==> config.mk <==
export PLATFORM = asap7
export DESIGN_NAME = clk_prog_ctrl
export DESIGN_NICKNAME = d
export VERILOG_FILES = /design/src/rtl/ppb_pkg.sv /design/src/rtl/btn_sync.sv /design/src/rtl/clk_prog_ctrl.sv
export SDC_FILE = /design/constraint.sdc
export NUM_CORES = 1
export LEC_CHECK = 0
export ABC_CLOCK_PERIOD_IN_PS = 220
export BUFFER_PORTS_ARGS = -buffer_cell BUFx2_ASAP7_75t_R
export CAP_MARGIN = 10
export CORE_MARGIN = 1.2
export CORE_UTILIZATION = 53
export CORNER = BC
export DETAILED_ROUTE_END_ITERATION = 10
export PLACE_DENSITY = 0.8
export SYNTH_ARGS = -nofsm -noshare
export SYNTH_HDL_FRONTEND = slang
export SYNTH_SLANG_ARGS = --single-unit
==> constraint.sdc <==
# times in ps, capacitances in fF
create_clock -name clk -period 220 [get_ports clk]
set_clock_uncertainty 20 [all_clocks]
set_input_delay 22 -clock clk [delete_from_list [all_inputs] [get_ports clk]]
set_output_delay 22 -clock clk [all_outputs]
set_load 5 [all_outputs]
==> src/rtl/ppb_pkg.sv <==
// Shared types and constants for the CPU clock / programming controller.
package ppb_pkg;

  localparam int unsigned BusWidth  = 8;
  localparam int unsigned SyncDepth = 2;

  typedef enum logic [2:0] {
    StHalt,
    StAuto,
    StProgEnter,
    StProgIdle,
    StProgWrite,
    StProgExit
  } state_e;

endpackage

==> src/rtl/btn_sync.sv <==
// Button conditioner: 2-FF synchronizer, optional debounce, registered rising-edge pulse.
// Debounce is built only when CLK_PROG_CTRL_DEBOUNCE_EN is defined (DebounceCycles >= 1).
module btn_sync
  import ppb_pkg::*;
#(
  parameter int unsigned DebounceCycles = 16,
  parameter bit          SyncOnly       = 1'b0
) (
  input  logic clk_i,
  input  logic reset_i,
  input  logic din_i,
  output logic level_o,
  output logic pulse_o
);

  logic [SyncDepth-1:0] sync_d, sync_q;

  always_comb begin
    sync_d = {sync_q[SyncDepth-2:0], din_i};
  end

  always_ff @(posedge clk_i or posedge reset_i) begin
    if (reset_i) begin
      sync_q <= '0;
    end else begin
      sync_q <= sync_d;
    end
  end

  assign level_o = sync_q[SyncDepth-1];

  if (SyncOnly) begin : g_sync_only
    assign pulse_o = 1'b0;
  end else begin : g_edge
    logic filt;

`ifdef CLK_PROG_CTRL_DEBOUNCE_EN
    localparam int unsigned CntW = $clog2(DebounceCycles + 1);

    logic [CntW-1:0] cnt_d, cnt_q;
    logic            stable_d, stable_q;

    // A new level is adopted only after DebounceCycles consecutive differing samples.
    always_comb begin
      cnt_d    = '0;
      stable_d = stable_q;
      if (level_o != stable_q) begin
        if (cnt_q == CntW'(DebounceCycles - 1)) begin
          stable_d = level_o;
        end else begin
          cnt_d = cnt_q + 1'b1;
        end
      end
    end

    always_ff @(posedge clk_i or posedge reset_i) begin
      if (reset_i) begin
        cnt_q    <= '0;
        stable_q <= 1'b0;
      end else begin
        cnt_q    <= cnt_d;
        stable_q <= stable_d;
      end
    end

    assign filt = stable_q;
`else
    assign filt = level_o;
`endif

    logic prev_d, prev_q, pulse_d, pulse_q;

    always_comb begin
      prev_d  = filt;
      pulse_d = filt & ~prev_q;
    end

    always_ff @(posedge clk_i or posedge reset_i) begin
      if (reset_i) begin
        prev_q  <= 1'b0;
        pulse_q <= 1'b0;
      end else begin
        prev_q  <= prev_d;
        pulse_q <= pulse_d;
      end
    end

    assign pulse_o = pulse_q;
  end

endmodule

==> src/rtl/clk_prog_ctrl.sv <==
// CPU clock-enable generator (halt/step/free-run) with a memory programming mode.
// Optional button debounce: define CLK_PROG_CTRL_DEBOUNCE_EN.
module clk_prog_ctrl
  import ppb_pkg::*;
#(
  parameter int unsigned AUTO_DIV        = 4,
  parameter int unsigned DEBOUNCE_CYCLES = 16
) (
  input  logic                clk,
  input  logic                reset,
  input  logic                clk_auto_en,
  input  logic                clk_step,
  input  logic                programming_en,
  input  logic                prog_commit,
  input  logic [BusWidth-1:0] prog_addr,
  input  logic [BusWidth-1:0] prog_data,
  input  logic [BusWidth-1:0] cpu_addr,
  input  logic [BusWidth-1:0] cpu_data,
  input  logic                cpu_we,
  output logic                cpu_clk_en,
  output logic                cpu_reset,
  output logic [BusWidth-1:0] mem_addr,
  output logic [BusWidth-1:0] mem_data,
  output logic                mem_we,
  output logic                prog_busy,
  output logic [BusWidth-1:0] prog_count
);

  localparam logic [BusWidth-1:0] DivLast = BusWidth'(AUTO_DIV - 1);

  logic auto_s, prog_en_s, step_p, commit_p;
  logic unused_auto_p, unused_prog_en_p, unused_step_lvl, unused_commit_lvl;

  btn_sync #(.DebounceCycles(DEBOUNCE_CYCLES), .SyncOnly(1'b1)) u_sync_auto (
    .clk_i   (clk),
    .reset_i (reset),
    .din_i   (clk_auto_en),
    .level_o (auto_s),
    .pulse_o (unused_auto_p)
  );

  btn_sync #(.DebounceCycles(DEBOUNCE_CYCLES), .SyncOnly(1'b1)) u_sync_prog_en (
    .clk_i   (clk),
    .reset_i (reset),
    .din_i   (programming_en),
    .level_o (prog_en_s),
    .pulse_o (unused_prog_en_p)
  );

  btn_sync #(.DebounceCycles(DEBOUNCE_CYCLES), .SyncOnly(1'b0)) u_sync_step (
    .clk_i   (clk),
    .reset_i (reset),
    .din_i   (clk_step),
    .level_o (unused_step_lvl),
    .pulse_o (step_p)
  );

  btn_sync #(.DebounceCycles(DEBOUNCE_CYCLES), .SyncOnly(1'b0)) u_sync_commit (
    .clk_i   (clk),
    .reset_i (reset),
    .din_i   (prog_commit),
    .level_o (unused_commit_lvl),
    .pulse_o (commit_p)
  );

  state_e              state_d, state_q;
  logic [BusWidth-1:0] div_d, div_q;
  logic [BusWidth-1:0] count_d, count_q;
  logic [BusWidth-1:0] paddr_d, paddr_q;
  logic [BusWidth-1:0] pdata_d, pdata_q;
  logic                clk_en;

  // Pulses arriving in a state that does not consume them are simply ignored.
  always_comb begin
    state_d = state_q;
    div_d   = '0;
    count_d = count_q;
    paddr_d = paddr_q;
    pdata_d = pdata_q;
    clk_en  = 1'b0;
    case (state_q)
      StHalt: begin
        clk_en = step_p;
        if (prog_en_s) begin
          state_d = StProgEnter;
        end else if (auto_s) begin
          state_d = StAuto;
        end
      end
      StAuto: begin
        clk_en = (div_q == DivLast);
        div_d  = clk_en ? '0 : div_q + 1'b1;
        if (prog_en_s) begin
          state_d = StProgEnter;
          div_d   = '0;
        end else if (!auto_s) begin
          state_d = StHalt;
          div_d   = '0;
        end
      end
      StProgEnter: begin
        state_d = StProgIdle;
      end
      StProgIdle: begin
        if (commit_p) begin
          state_d = StProgWrite;
          paddr_d = prog_addr;
          pdata_d = prog_data;
        end else if (!prog_en_s) begin
          state_d = StProgExit;
        end
      end
      StProgWrite: begin
        count_d = count_q + 1'b1;
        state_d = prog_en_s ? StProgIdle : StProgExit;
      end
      StProgExit: begin
        state_d = StHalt;
      end
      default: begin
        state_d = StHalt;
      end
    endcase
  end

  always_ff @(posedge clk or posedge reset) begin
    if (reset) begin
      state_q <= StHalt;
      div_q   <= '0;
      count_q <= '0;
      paddr_q <= '0;
      pdata_q <= '0;
    end else begin
      state_q <= state_d;
      div_q   <= div_d;
      count_q <= count_d;
      paddr_q <= paddr_d;
      pdata_q <= pdata_d;
    end
  end

  // Reset gates mem_we directly so an in-flight write is cut off without waiting for a clock.
  always_comb begin
    prog_busy  = (state_q == StProgEnter) || (state_q == StProgIdle) ||
                 (state_q == StProgWrite) || (state_q == StProgExit);
    cpu_reset  = reset | prog_busy;
    cpu_clk_en = clk_en;
    prog_count = count_q;
    if (prog_busy) begin
      mem_addr = paddr_q;
      mem_data = pdata_q;
      mem_we   = (state_q == StProgWrite) & ~reset;
    end else begin
      mem_addr = cpu_addr;
      mem_data = cpu_data;
      mem_we   = cpu_we & ~reset;
    end
  end

endmodule

==> flow_summary_export.csv, run 1 <==
group,metric,value,unit
final_layout,stdcell_area,48.9,um2
clock_network,path_clk_slew,33,ps
setup_path,path_cells,"XNOR2x2 > BUFx6f > NOR2x1 > AO21x1 > BUFx3",
clock_network,clockBufferDepth,2,
final_layout,n_antenna_cell,0,
final_layout,area_growth,52.9,%
clock_network,insertion_delay,41,ps
run_status,status,"finished with violations",
drt,wl_m3,424,um
setup_path,crit_slowest_cell,"DFFASRHQNx1",
drt,vias,2696,
floorplan,io-pin-count,67,
synth,ys_warn_count,1,
place,dp.cells,372,
sta,finalCritPeriodShare,108,%
synth,yosysTopAreaCell,"DFFASRHQNx1",
setup_path,worstPathArrival,195,ps
synth,synth_comb_area_leader,"simple AND/OR/NAND/NOR gates",
floorplan,die_y,10.2,um
setup_path,crit_required,178,ps
drt,via_per_inst,5.82,
synth,synth_compound_area_share,13.3,%
synth,seq_area_frac_synth,55.7,%
final_layout,drive_above_1_share,52.8,%
synth,syn_area_per_cell,0.158,um2
place,place.gp.congestion,0.558,
synth,synth.most_common_cell,"DFFASRHQNx1",
place,post-dp-hpwl,429,um
clock_network,clock-sinks,47,
synth,synth_cell_type_count,25,
sta,max_freq,4.22,GHz
grt,grt.total_usage,9.02,%
synth,synth_flop_cell,"DFFASRHQNx1",
setup_path,path_class,"reg -> out",
sta,tns,-234,ps
synth,async_reset_ff_share,100,%
drt,ant_nets,0,
setup_path,ff2ff_path_depth,7,
pwr,power.leakage,0.0251,uW
clock_network,cts_tree,"done",
job,drv_cap,0,
sta,period_needed,237,ps
setup_path,worstPathMaxFanout,7,
synth,synth_top_area_share,55.7,%
synth,synth_common_cells,"47 x DFFASRHQNx1, 22 x INVx1, 21 x NAND2x1, 21 x NOR2x1, 19 x OA21x2",
floorplan,fp.dieArea,103,um2
sta,worstMarginPinSlew,71.7,ps
place,io_buffers,66,
floorplan,die-width,10.2,um
floorplan,core_region_area,58.4,um2
sta,grt_setup_unrepaired,"yes",
sta,final_max_slew_viol_count,0,
synth,synthesis.area,32.0,um2
grt,grt_max_degree,33,
drt,dr.pass1.iters,3,
setup_path,crit_path_start_kind,"flip-flop",
pwr,p_per_area,37700,mW/mm2
setup_path,crit_path_end_kind,"primary output",
final_layout,final_cells,463,
hold_path,hold_path_class,"in -> async",
clock_network,cts_max_level,2,
final_layout,n_fill_cell,231,
sta,relSlewSlack,77.6,%
final_layout,final_nets,445,
grt,grt_pass1_vias,2671,
sta,hold_ws,-1.05,ps
final_layout,finish.utilization,83.8,%
synth,syn_inst,203,
synth,ys_seq_elements,47,
drt,avgRoutedWirePerCell,1.70,um
floorplan,rows,28,
clock_network,ctsRootBufferMaster,"BUFx2",
synth,synth.area.top_cells,"DFFASRHQNx1 56%, OA21x2 6.1%, NAND2x1 5.7%",
grt,grt_pass1_wl,1.18,mm
synth,synthAdderAreaFrac,0,%
drt,drt-total-wl,789,um
place,place_area,40.7,um2
drt,drc,0,
sta,fin_ws,-16.7,ps
clock_network,numCtsBuffers,5,
sta,finalHoldViolations,3,
synth,synth-xor-area-share,5.60,%
floorplan,start_util,54.8,%
setup_path,critPathMaxStageDelay,53,ps
grt,grt_overflow_total,0,
synth,yosys.area_share.simple,20.1,%
pwr,ir_worst_vdd,9.62,mV
run_status,violations,"hold timing, setup timing",
drt,wl_m4,80,um
drt,wl_m2,226,um
sta,setup_violations,18,
drt,first_iter_violations,23,
cells by family (layout without fill, tap and decap cells):
logic type / count (synthesis) / after routing
AND/OR/NAND/NOR: 71 / 71
flip-flops: 47 / 47
AO/OA/AOI/OAI: 43 / 43
buffers and inverters: 30 / 187
XOR/XNOR: 11 / 12
other: 1 / 47
cell usage in the layout, fill, tap and decap left out, drive strengths merged:
cell / n
AND2: 6
AND3: 6
AND4: 2
AO21: 18
AO22: 2
AOI21: 1
BUF: 162
DFFASRHQN: 47
INV: 25
NAND2: 22
NOR2: 21
OA21: 19
OA211: 2
OAI21: 1
OR2: 4
OR3: 4
OR4: 2
OR5: 4
TIEHI: 47
XNOR2: 11
XOR2: 1
critical path, delay by kind of cell, from the launching register on:
| family | cells | cell delay, ps |
|---|---|---|
| AO/OA/AOI/OAI | 1 | 18 |
| AND/OR/NAND/NOR | 1 | 9 |
| XOR/XNOR | 1 | 34 |
| buffers and inverters | 2 | 37 |
| flip-flops | 1 | 53 |
cell type report:
| cell class | count | area (um2) | share of cell area, % |
|---|---|---|---|
| tie | 47 | 2.06 | 4.20 |
| tap | 56 | 1.63 | 3.34 |
| clock inverter | 3 | 0.233 | 0.477 |
| inverter | 22 | 0.977 | 2.00 |
| clock buffer | 5 | 0.365 | 0.745 |
| multi-input combinational | 126 | 13.1 | 26.8 |
| timing repair buffer | 157 | 12.7 | 26.0 |
| sequential | 47 | 17.8 | 36.4 |
registers in the layout, summed over array words and instances, names as in the netlist, 2 cells and up:
| name | cells |
|---|---|
| div_q | 8 |
| state_q | 3 |
| pdata_q | 8 |
| paddr_q | 8 |
| u_sync_prog_en.sync_q | 2 |
| u_sync_commit.sync_q | 2 |
| prog_count | 8 |
| u_sync_step.sync_q | 2 |
| u_sync_auto.sync_q | 2 |
stage by stage:
| stage | hold WS (ps) | worst slack (ps) | total power, uW |
|---|---|---|---|
| final | -1.05 | -16.7 | 1850 |
| after detailed placement | 3.12 | 19.2 | 1430 |
| after global placement | 3.04 | 21.0 | 1420 |
| after CTS | 0.636 | -12.7 | 1770 |
| after floorplan | -7.97 | 1.78 | 1210 |
| after global routing | 0.453 | -22.4 | 1900 |
routing by layer:
metal,global-route usage (%),vias up,part of all wire [%]
M7,0,-,0
M6,0,0,0
M5,4.16,0,7.2
M4,2.60,62,10
M3,20.3,199,54
M2,16.8,1426,29
M1,-,1009,-
final timing paths:
path	slack [ps]	end	startpoint
max in group asynchronous	148	u_sync_commit.sync_q[1]	reset
hold / removal	-1	div_q[6]	reset
setup reg to reg	2	pdata_q[7]	state_q[1]
hold reg to reg	9	u_sync_step.g_edge.prev_q	u_sync_step.sync_q[1]
setup / recovery	-17	mem_addr[6]	state_q[2]
min in group clk	5	u_sync_commit.sync_q[0]	prog_commit
what timing repair did:
action / CTS / global route
pin swaps: 5 / 4
hold buffers: 65 / 0
setup buffers: 14 / 1
endpoints found under the hold margin: 67 / 0
setup endpoints to repair: 20 / 26
gates cloned: 2 / 2
resized for setup: 31 / 14
power breakdown:
part           switching (uW)  internal (uW)  total (uW)
combinational             617            611        1230
clock                     109           39.8         148
sequential               85.0            385         470
No activity file was read; power rests on OpenSTA's default activity.
==> inputs of run 2 (changes only) <==
Settings changed: REMOVE_ABC_BUFFERS set to 1.
==> flow_summary_export.csv, run 2 (synthesis results as in run 1) <==
group,metric,value,unit
pwr,p_per_area,38900,mW/mm2
clock_network,clock-sinks,47,
setup_path,critPathMaxStageDelay,52,ps
setup_path,crit_slowest_cell,"DFFASRHQNx1",
drt,drc,0,
place,place_area,40.4,um2
setup_path,crit_path_end_kind,"primary output",
final_layout,finish.utilization,83.6,%
drt,via_per_inst,5.99,
final_layout,n_antenna_cell,0,
final_layout,final_nets,445,
setup_path,worstPathArrival,202,ps
setup_path,crit_family,"flip-flops",
setup_path,r2r_start,"state_q[0]",
sta,final_max_slew_viol_count,0,
run_status,status,"finished with violations",
setup_path,path_cells,"XNOR2x2 > BUFx12f > NOR2x1 > AO21x1 > BUFx3",
clock_network,ctsRootBufferMaster,"BUFx2",
floorplan,io-pin-count,67,
drt,vias,2775,
sta,relSlewSlack,78.9,%
drt,avgRoutedWirePerCell,1.83,um
job,drv_cap,0,
pwr,ir_worst_vdd,9.50,mV
setup_path,crit_path_start_kind,"flip-flop",
final_layout,area_growth,52.6,%
floorplan,fp.dieArea,103,um2
floorplan,core_region_area,58.4,um2
clock_network,numCtsBuffers,5,
sta,finalHoldViolations,0,
run_status,violations,"setup timing",
drt,drt-total-wl,849,um
grt,grt_overflow_total,0,
clock_network,cts_max_level,2,
final_layout,n_fill_cell,209,
final_layout,drive_above_1_share,52.1,%
setup_path,crit_required,178,ps
hold_path,whs_path_depth,5,
floorplan,start_util,54.8,%
grt,grt_max_degree,33,
grt,grt_pass1_vias,2733,
setup_path,path_class,"reg -> out",
floorplan,rows,28,
final_layout,multi_input_area,12.8,um2
sta,worstMarginPinSlew,67.4,ps
drt,dr.pass1.iters,4,
hold_path,hold_end,"u_sync_step.sync_q[0]",
sta,grt_setup_unrepaired,"yes",
drt,first_iter_violations,25,
setup_path,ff2ff_path_depth,6,
clock_network,cts_tree,"done",
final_layout,stdcell_area,48.8,um2
sta,fin_ws,-23.8,ps
place,io_buffers,66,
setup_path,worstPathMaxFanout,6,
setup_path,r2r_end,"pdata_q[7]",
final_layout,layout.area.seq,17.8,um2
place,post-dp-hpwl,442,um
grt,grt_pass1_wl,1.25,mm
pwr,total_power,1900,uW
drt,ant_nets,0,
clock_network,insertion_delay,44,ps
sta,period_needed,244,ps
hold_path,hold_start,"clk_step",
place,place.gp.congestion,0.565,
grt,grt.total_usage,9.54,%
hold_path,hold_path_class,"in -> reg",
sta,finalCritPeriodShare,111,%
clock_network,path_clk_slew,37,ps
sta,tns,-373,ps
floorplan,die_y,10.2,um
floorplan,die-width,10.2,um
sta,hold_ws,1.84,ps
setup_path,path_buf_inv,2,
pwr,power.leakage,0.0247,uW
setup_path,reg2reg_slack,3,ps
sta,setup_violations,20,
clock_network,clockBufferDepth,2,
final_layout,layout.cells.most_common,"BUFx2",
sta,max_freq,4.10,GHz
final_layout,layout_common_cells,"119 x BUFx2, 47 x DFFASRHQNx1, 47 x TIEHIx1",
[run 2: cell count changes in the layout (fill, tap and decap cells not counted), sizes merged]
cell / previous run / this run
CKINVDC: 0 / 1
BUF: 162 / 163
INV: 25 / 24
XNOR2: 11 / 10
[run 2: layer usage]
metal / wire [um] / track usage (%)
M2: 248 / 18.3
M3: 460 / 21.1
M4: 97 / 4.09
M5: 41 / 2.71
M6: 0 / 0
M7: 0 / 0
[run 2: stage by stage]
stage | std cells | setup slack, ps
floorplan | 241 | -24.3
global placement | 369 | 17.5
detailed placement | 369 | 15.3
CTS | 456 | -12.7
global route | 463 | -32.1
finish | 463 | -23.8
[run 2: cell type report]
class / count / share of cell area, %
clock inverter: 3 / 1.07
sequential: 47 / 36.5
multi-input combinational: 125 / 26.2
tie: 47 / 4.21
clock buffer: 5 / 0.746
inverter: 22 / 1.97
tap: 56 / 3.34
timing repair buffer: 158 / 26.0
[run 2: worst max path at each step]
stage / startpoint / end / slack (ps) / cells after the start
final: state_q[1] / mem_addr[6] / -24 / 5
after global routing: state_q[1] / mem_addr[6] / -32 / 5
after CTS: state_q[2] / mem_addr[5] / -13 / 5
after detailed placement: state_q[2] / mem_data[4] / 15 / 5
after global placement: state_q[2] / mem_data[1] / 17 / 5
after floorplan: state_q[2] / paddr_q[0] / -24 / 4
[run 2: tightest hold or removal path: stages]
cell and delay, ps:
BUFx2 11, BUFx2 12, BUFx2 12, BUFx2 12, BUFx2 12
[run 2: repair_timing]
| item | in CTS | in global routing |
|---|---|---|
| cloned | 2 | 3 |
| endpoints found under the setup margin | 19 | 38 |
| hold buffers | 66 | 2 |
| setup buffers | 11 | 3 |
| endpoints found under the hold margin | 67 | 2 |
| pin swaps | 5 | 6 |
| gates resized for setup | 29 | 7 |
[run 2: where the power goes]
part | leakage (uW) | total, uW | internal, uW | switching, uW
Clock | 0.000474 | 166 | 45.1 | 121
Sequential | 0.00534 | 468 | 385 | 83.3
Combinational | 0.0189 | 1260 | 627 | 637
==> inputs of run 3 (changes only) <==
Settings changed: TNS_END_PERCENT set to 30.
==> flow_summary_export.csv, run 3 (synthesis results as in run 1) <==
group,metric,value,unit
grt,grt_use_m2,18.1,%
grt,grt.total_usage,9.31,%
drt,ant_nets,0,
setup_path,crit_path_end_kind,"primary output",
setup_path,crit_family,"flip-flops",
clock_network,path_clk_slew,37,ps
pwr,power_frac_seq,24.8,%
sta,setup_violations,23,
job,drv_cap,0,
sta,finalHoldViolations,0,
drt,drt-total-wl,780,um
setup_path,path_buf_inv,2,
clock_network,clock-sinks,47,
floorplan,io-pin-count,67,
pwr,p_per_area,38600,mW/mm2
run_status,status,"finished with violations",
clock_network,clockBufferDepth,2,
sta,worstMarginPinSlew,65.5,ps
pwr,switchingPower,816,uW
sta,finalCritPeriodShare,107,%
setup_path,critPathMaxStageDelay,50,ps
floorplan,start_util,54.8,%
grt,grt_overflow_total,0,
setup_path,crit_required,178,ps
grt,grt.m4_usage,4.09,%
drt,dr.pass1.iters,2,
setup_path,path_class,"reg -> out",
setup_path,crit_cells,5,
drt,first_iter_violations,63,
sta,period_needed,236,ps
sta,grt_setup_unrepaired,"yes",
drt,avgRoutedWirePerCell,1.69,um
floorplan,fp.dieArea,103,um2
drt,drc,0,
pwr,p_clk_share,8.8,%
final_layout,layout_common_cells,"120 x BUFx2, 47 x DFFASRHQNx1, 47 x TIEHIx1",
setup_path,path_cells,"XNOR2x2 > BUFx12f > NOR2x1 > AO21x1 > BUFx3",
grt,grt_pass1_wl,1.21,mm
pwr,power_frac_comb,66.4,%
setup_path,reg2reg_slack,-2,ps
hold_path,whs_path_depth,5,
sta,tns,-259,ps
clock_network,numCtsBuffers,5,
place,place.gp.congestion,0.565,
pwr,total_power,1870,uW
pwr,power.leakage,0.0242,uW
final_layout,finish.utilization,83.0,%
final_layout,n_antenna_cell,0,
sta,final_max_slew_viol_count,0,
setup_path,crit_slowest_cell,"DFFASRHQNx1",
hold_path,hold_path_class,"in -> reg",
final_layout,stdcell_area,48.5,um2
drt,vias,2743,
drt,via_per_inst,5.94,
floorplan,core_region_area,58.4,um2
setup_path,crit_path_start_kind,"flip-flop",
place,post-place-ws,15.3,ps
place,io_buffers,66,
pwr,switching_share,43.6,%
grt,gr-max-usage-layer,"M3",
setup_path,worstPathMaxFanout,6,
final_layout,drive_above_1_share,51.2,%
final_layout,final_nets,444,
setup_path,r2r_end,"pdata_q[7]",
clock_network,ctsRootBufferMaster,"BUFx2",
clock_network,cts_max_level,2,
setup_path,r2r_start,"state_q[1]",
sta,fin_ws,-15.5,ps
setup_path,worstPathArrival,194,ps
sta,relSlewSlack,79.5,%
setup_path,ff2ff_path_depth,7,
sta,max_freq,4.25,GHz
grt,grt_pass1_vias,2677,
clock_network,cts_tree,"done",
pwr,ir_worst_vdd,10.3,mV
hold_path,hold_start,"programming_en",
final_layout,layout.cells.most_common,"BUFx2",
place,post-dp-hpwl,442,um
floorplan,die-width,10.2,um
floorplan,rows,28,
pwr,p_int,1050,uW
clock_network,insertion_delay,44,ps
grt,grt_use_m3,20.4,%
final_layout,area_growth,51.5,%
grt,grt_max_degree,33,
place,place_area,40.4,um2
floorplan,die_y,10.2,um
run_status,violations,"setup timing",
hold_path,hold_end,"u_sync_prog_en.sync_q[0]",
run 3: cell count changes in the layout (fill, tap and decap cells not counted):
cell	change
NOR2x1	+5
NOR2x2	-5
INVx1	-2
INVx2	+2
BUFx2	+1
BUFx3	-1
BUFx4	-1
BUFx4f	-1
BUFx6f	+1
run 3: per-layer routing:
layer / routed length (um) / vias up
M4: 95 / 39
M7: 0 / -
M5: 34 / 0
M1: - / 1008
M3: 411 / 229
M6: 0 / 0
M2: 238 / 1467
run 3: per-stage QoR:
stage	hold WS, ps	cells
3_3_place_gp	3.06	369
4_1_cts	0.487	454
5_1_grt	1.40	462
3_5_place_dp	3.23	369
6_report	2.71	462
2_1_floorplan	-7.97	241
run 3: worst max-delay path by stage:
stage	from	slack, ps	end
after floorplan	state_q[2]	-24	paddr_q[0]
after global placement	state_q[2]	17	mem_data[1]
after detailed placement	state_q[2]	15	mem_data[4]
after CTS	div_q[4]	-13	cpu_clk_en
after global routing	state_q[1]	-22	mem_data[0]
final	state_q[1]	-16	mem_data[6]
run 3: layout make-up:
cell class	instances	area, um2
tie	47	2.06
fill	225	9.90
inverter	22	0.991
clock inverter	3	0.525
tap	56	1.63
sequential	47	17.8
multi-input combinational	125	12.5
timing repair buffer	157	12.6
clock buffer	5	0.365
run 3: worst min-delay path, cell delays in order:
cell	delay, ps
BUFx2	11
BUFx2	13
BUFx2	12
BUFx2	12
BUFx2	12
run 3: power by group through the flow:
stage	Combinational, uW	Sequential, uW	Clock (uW)
after global routing	1280	467	174
after global placement	926	478	0
after CTS	1170	460	163
final	1240	463	165
after floorplan	709	473	0
after detailed placement	935	478	0
run 3: what timing repair did:
action                     4_1_cts  5_1_grt
hold endpoints to repair        67        3
gates cloned                     2        1
setup buffers                    9        4
setup endpoints to repair       19       33
gates resized for setup         26        8
hold buffers                    66        3
pin swaps                        3        7
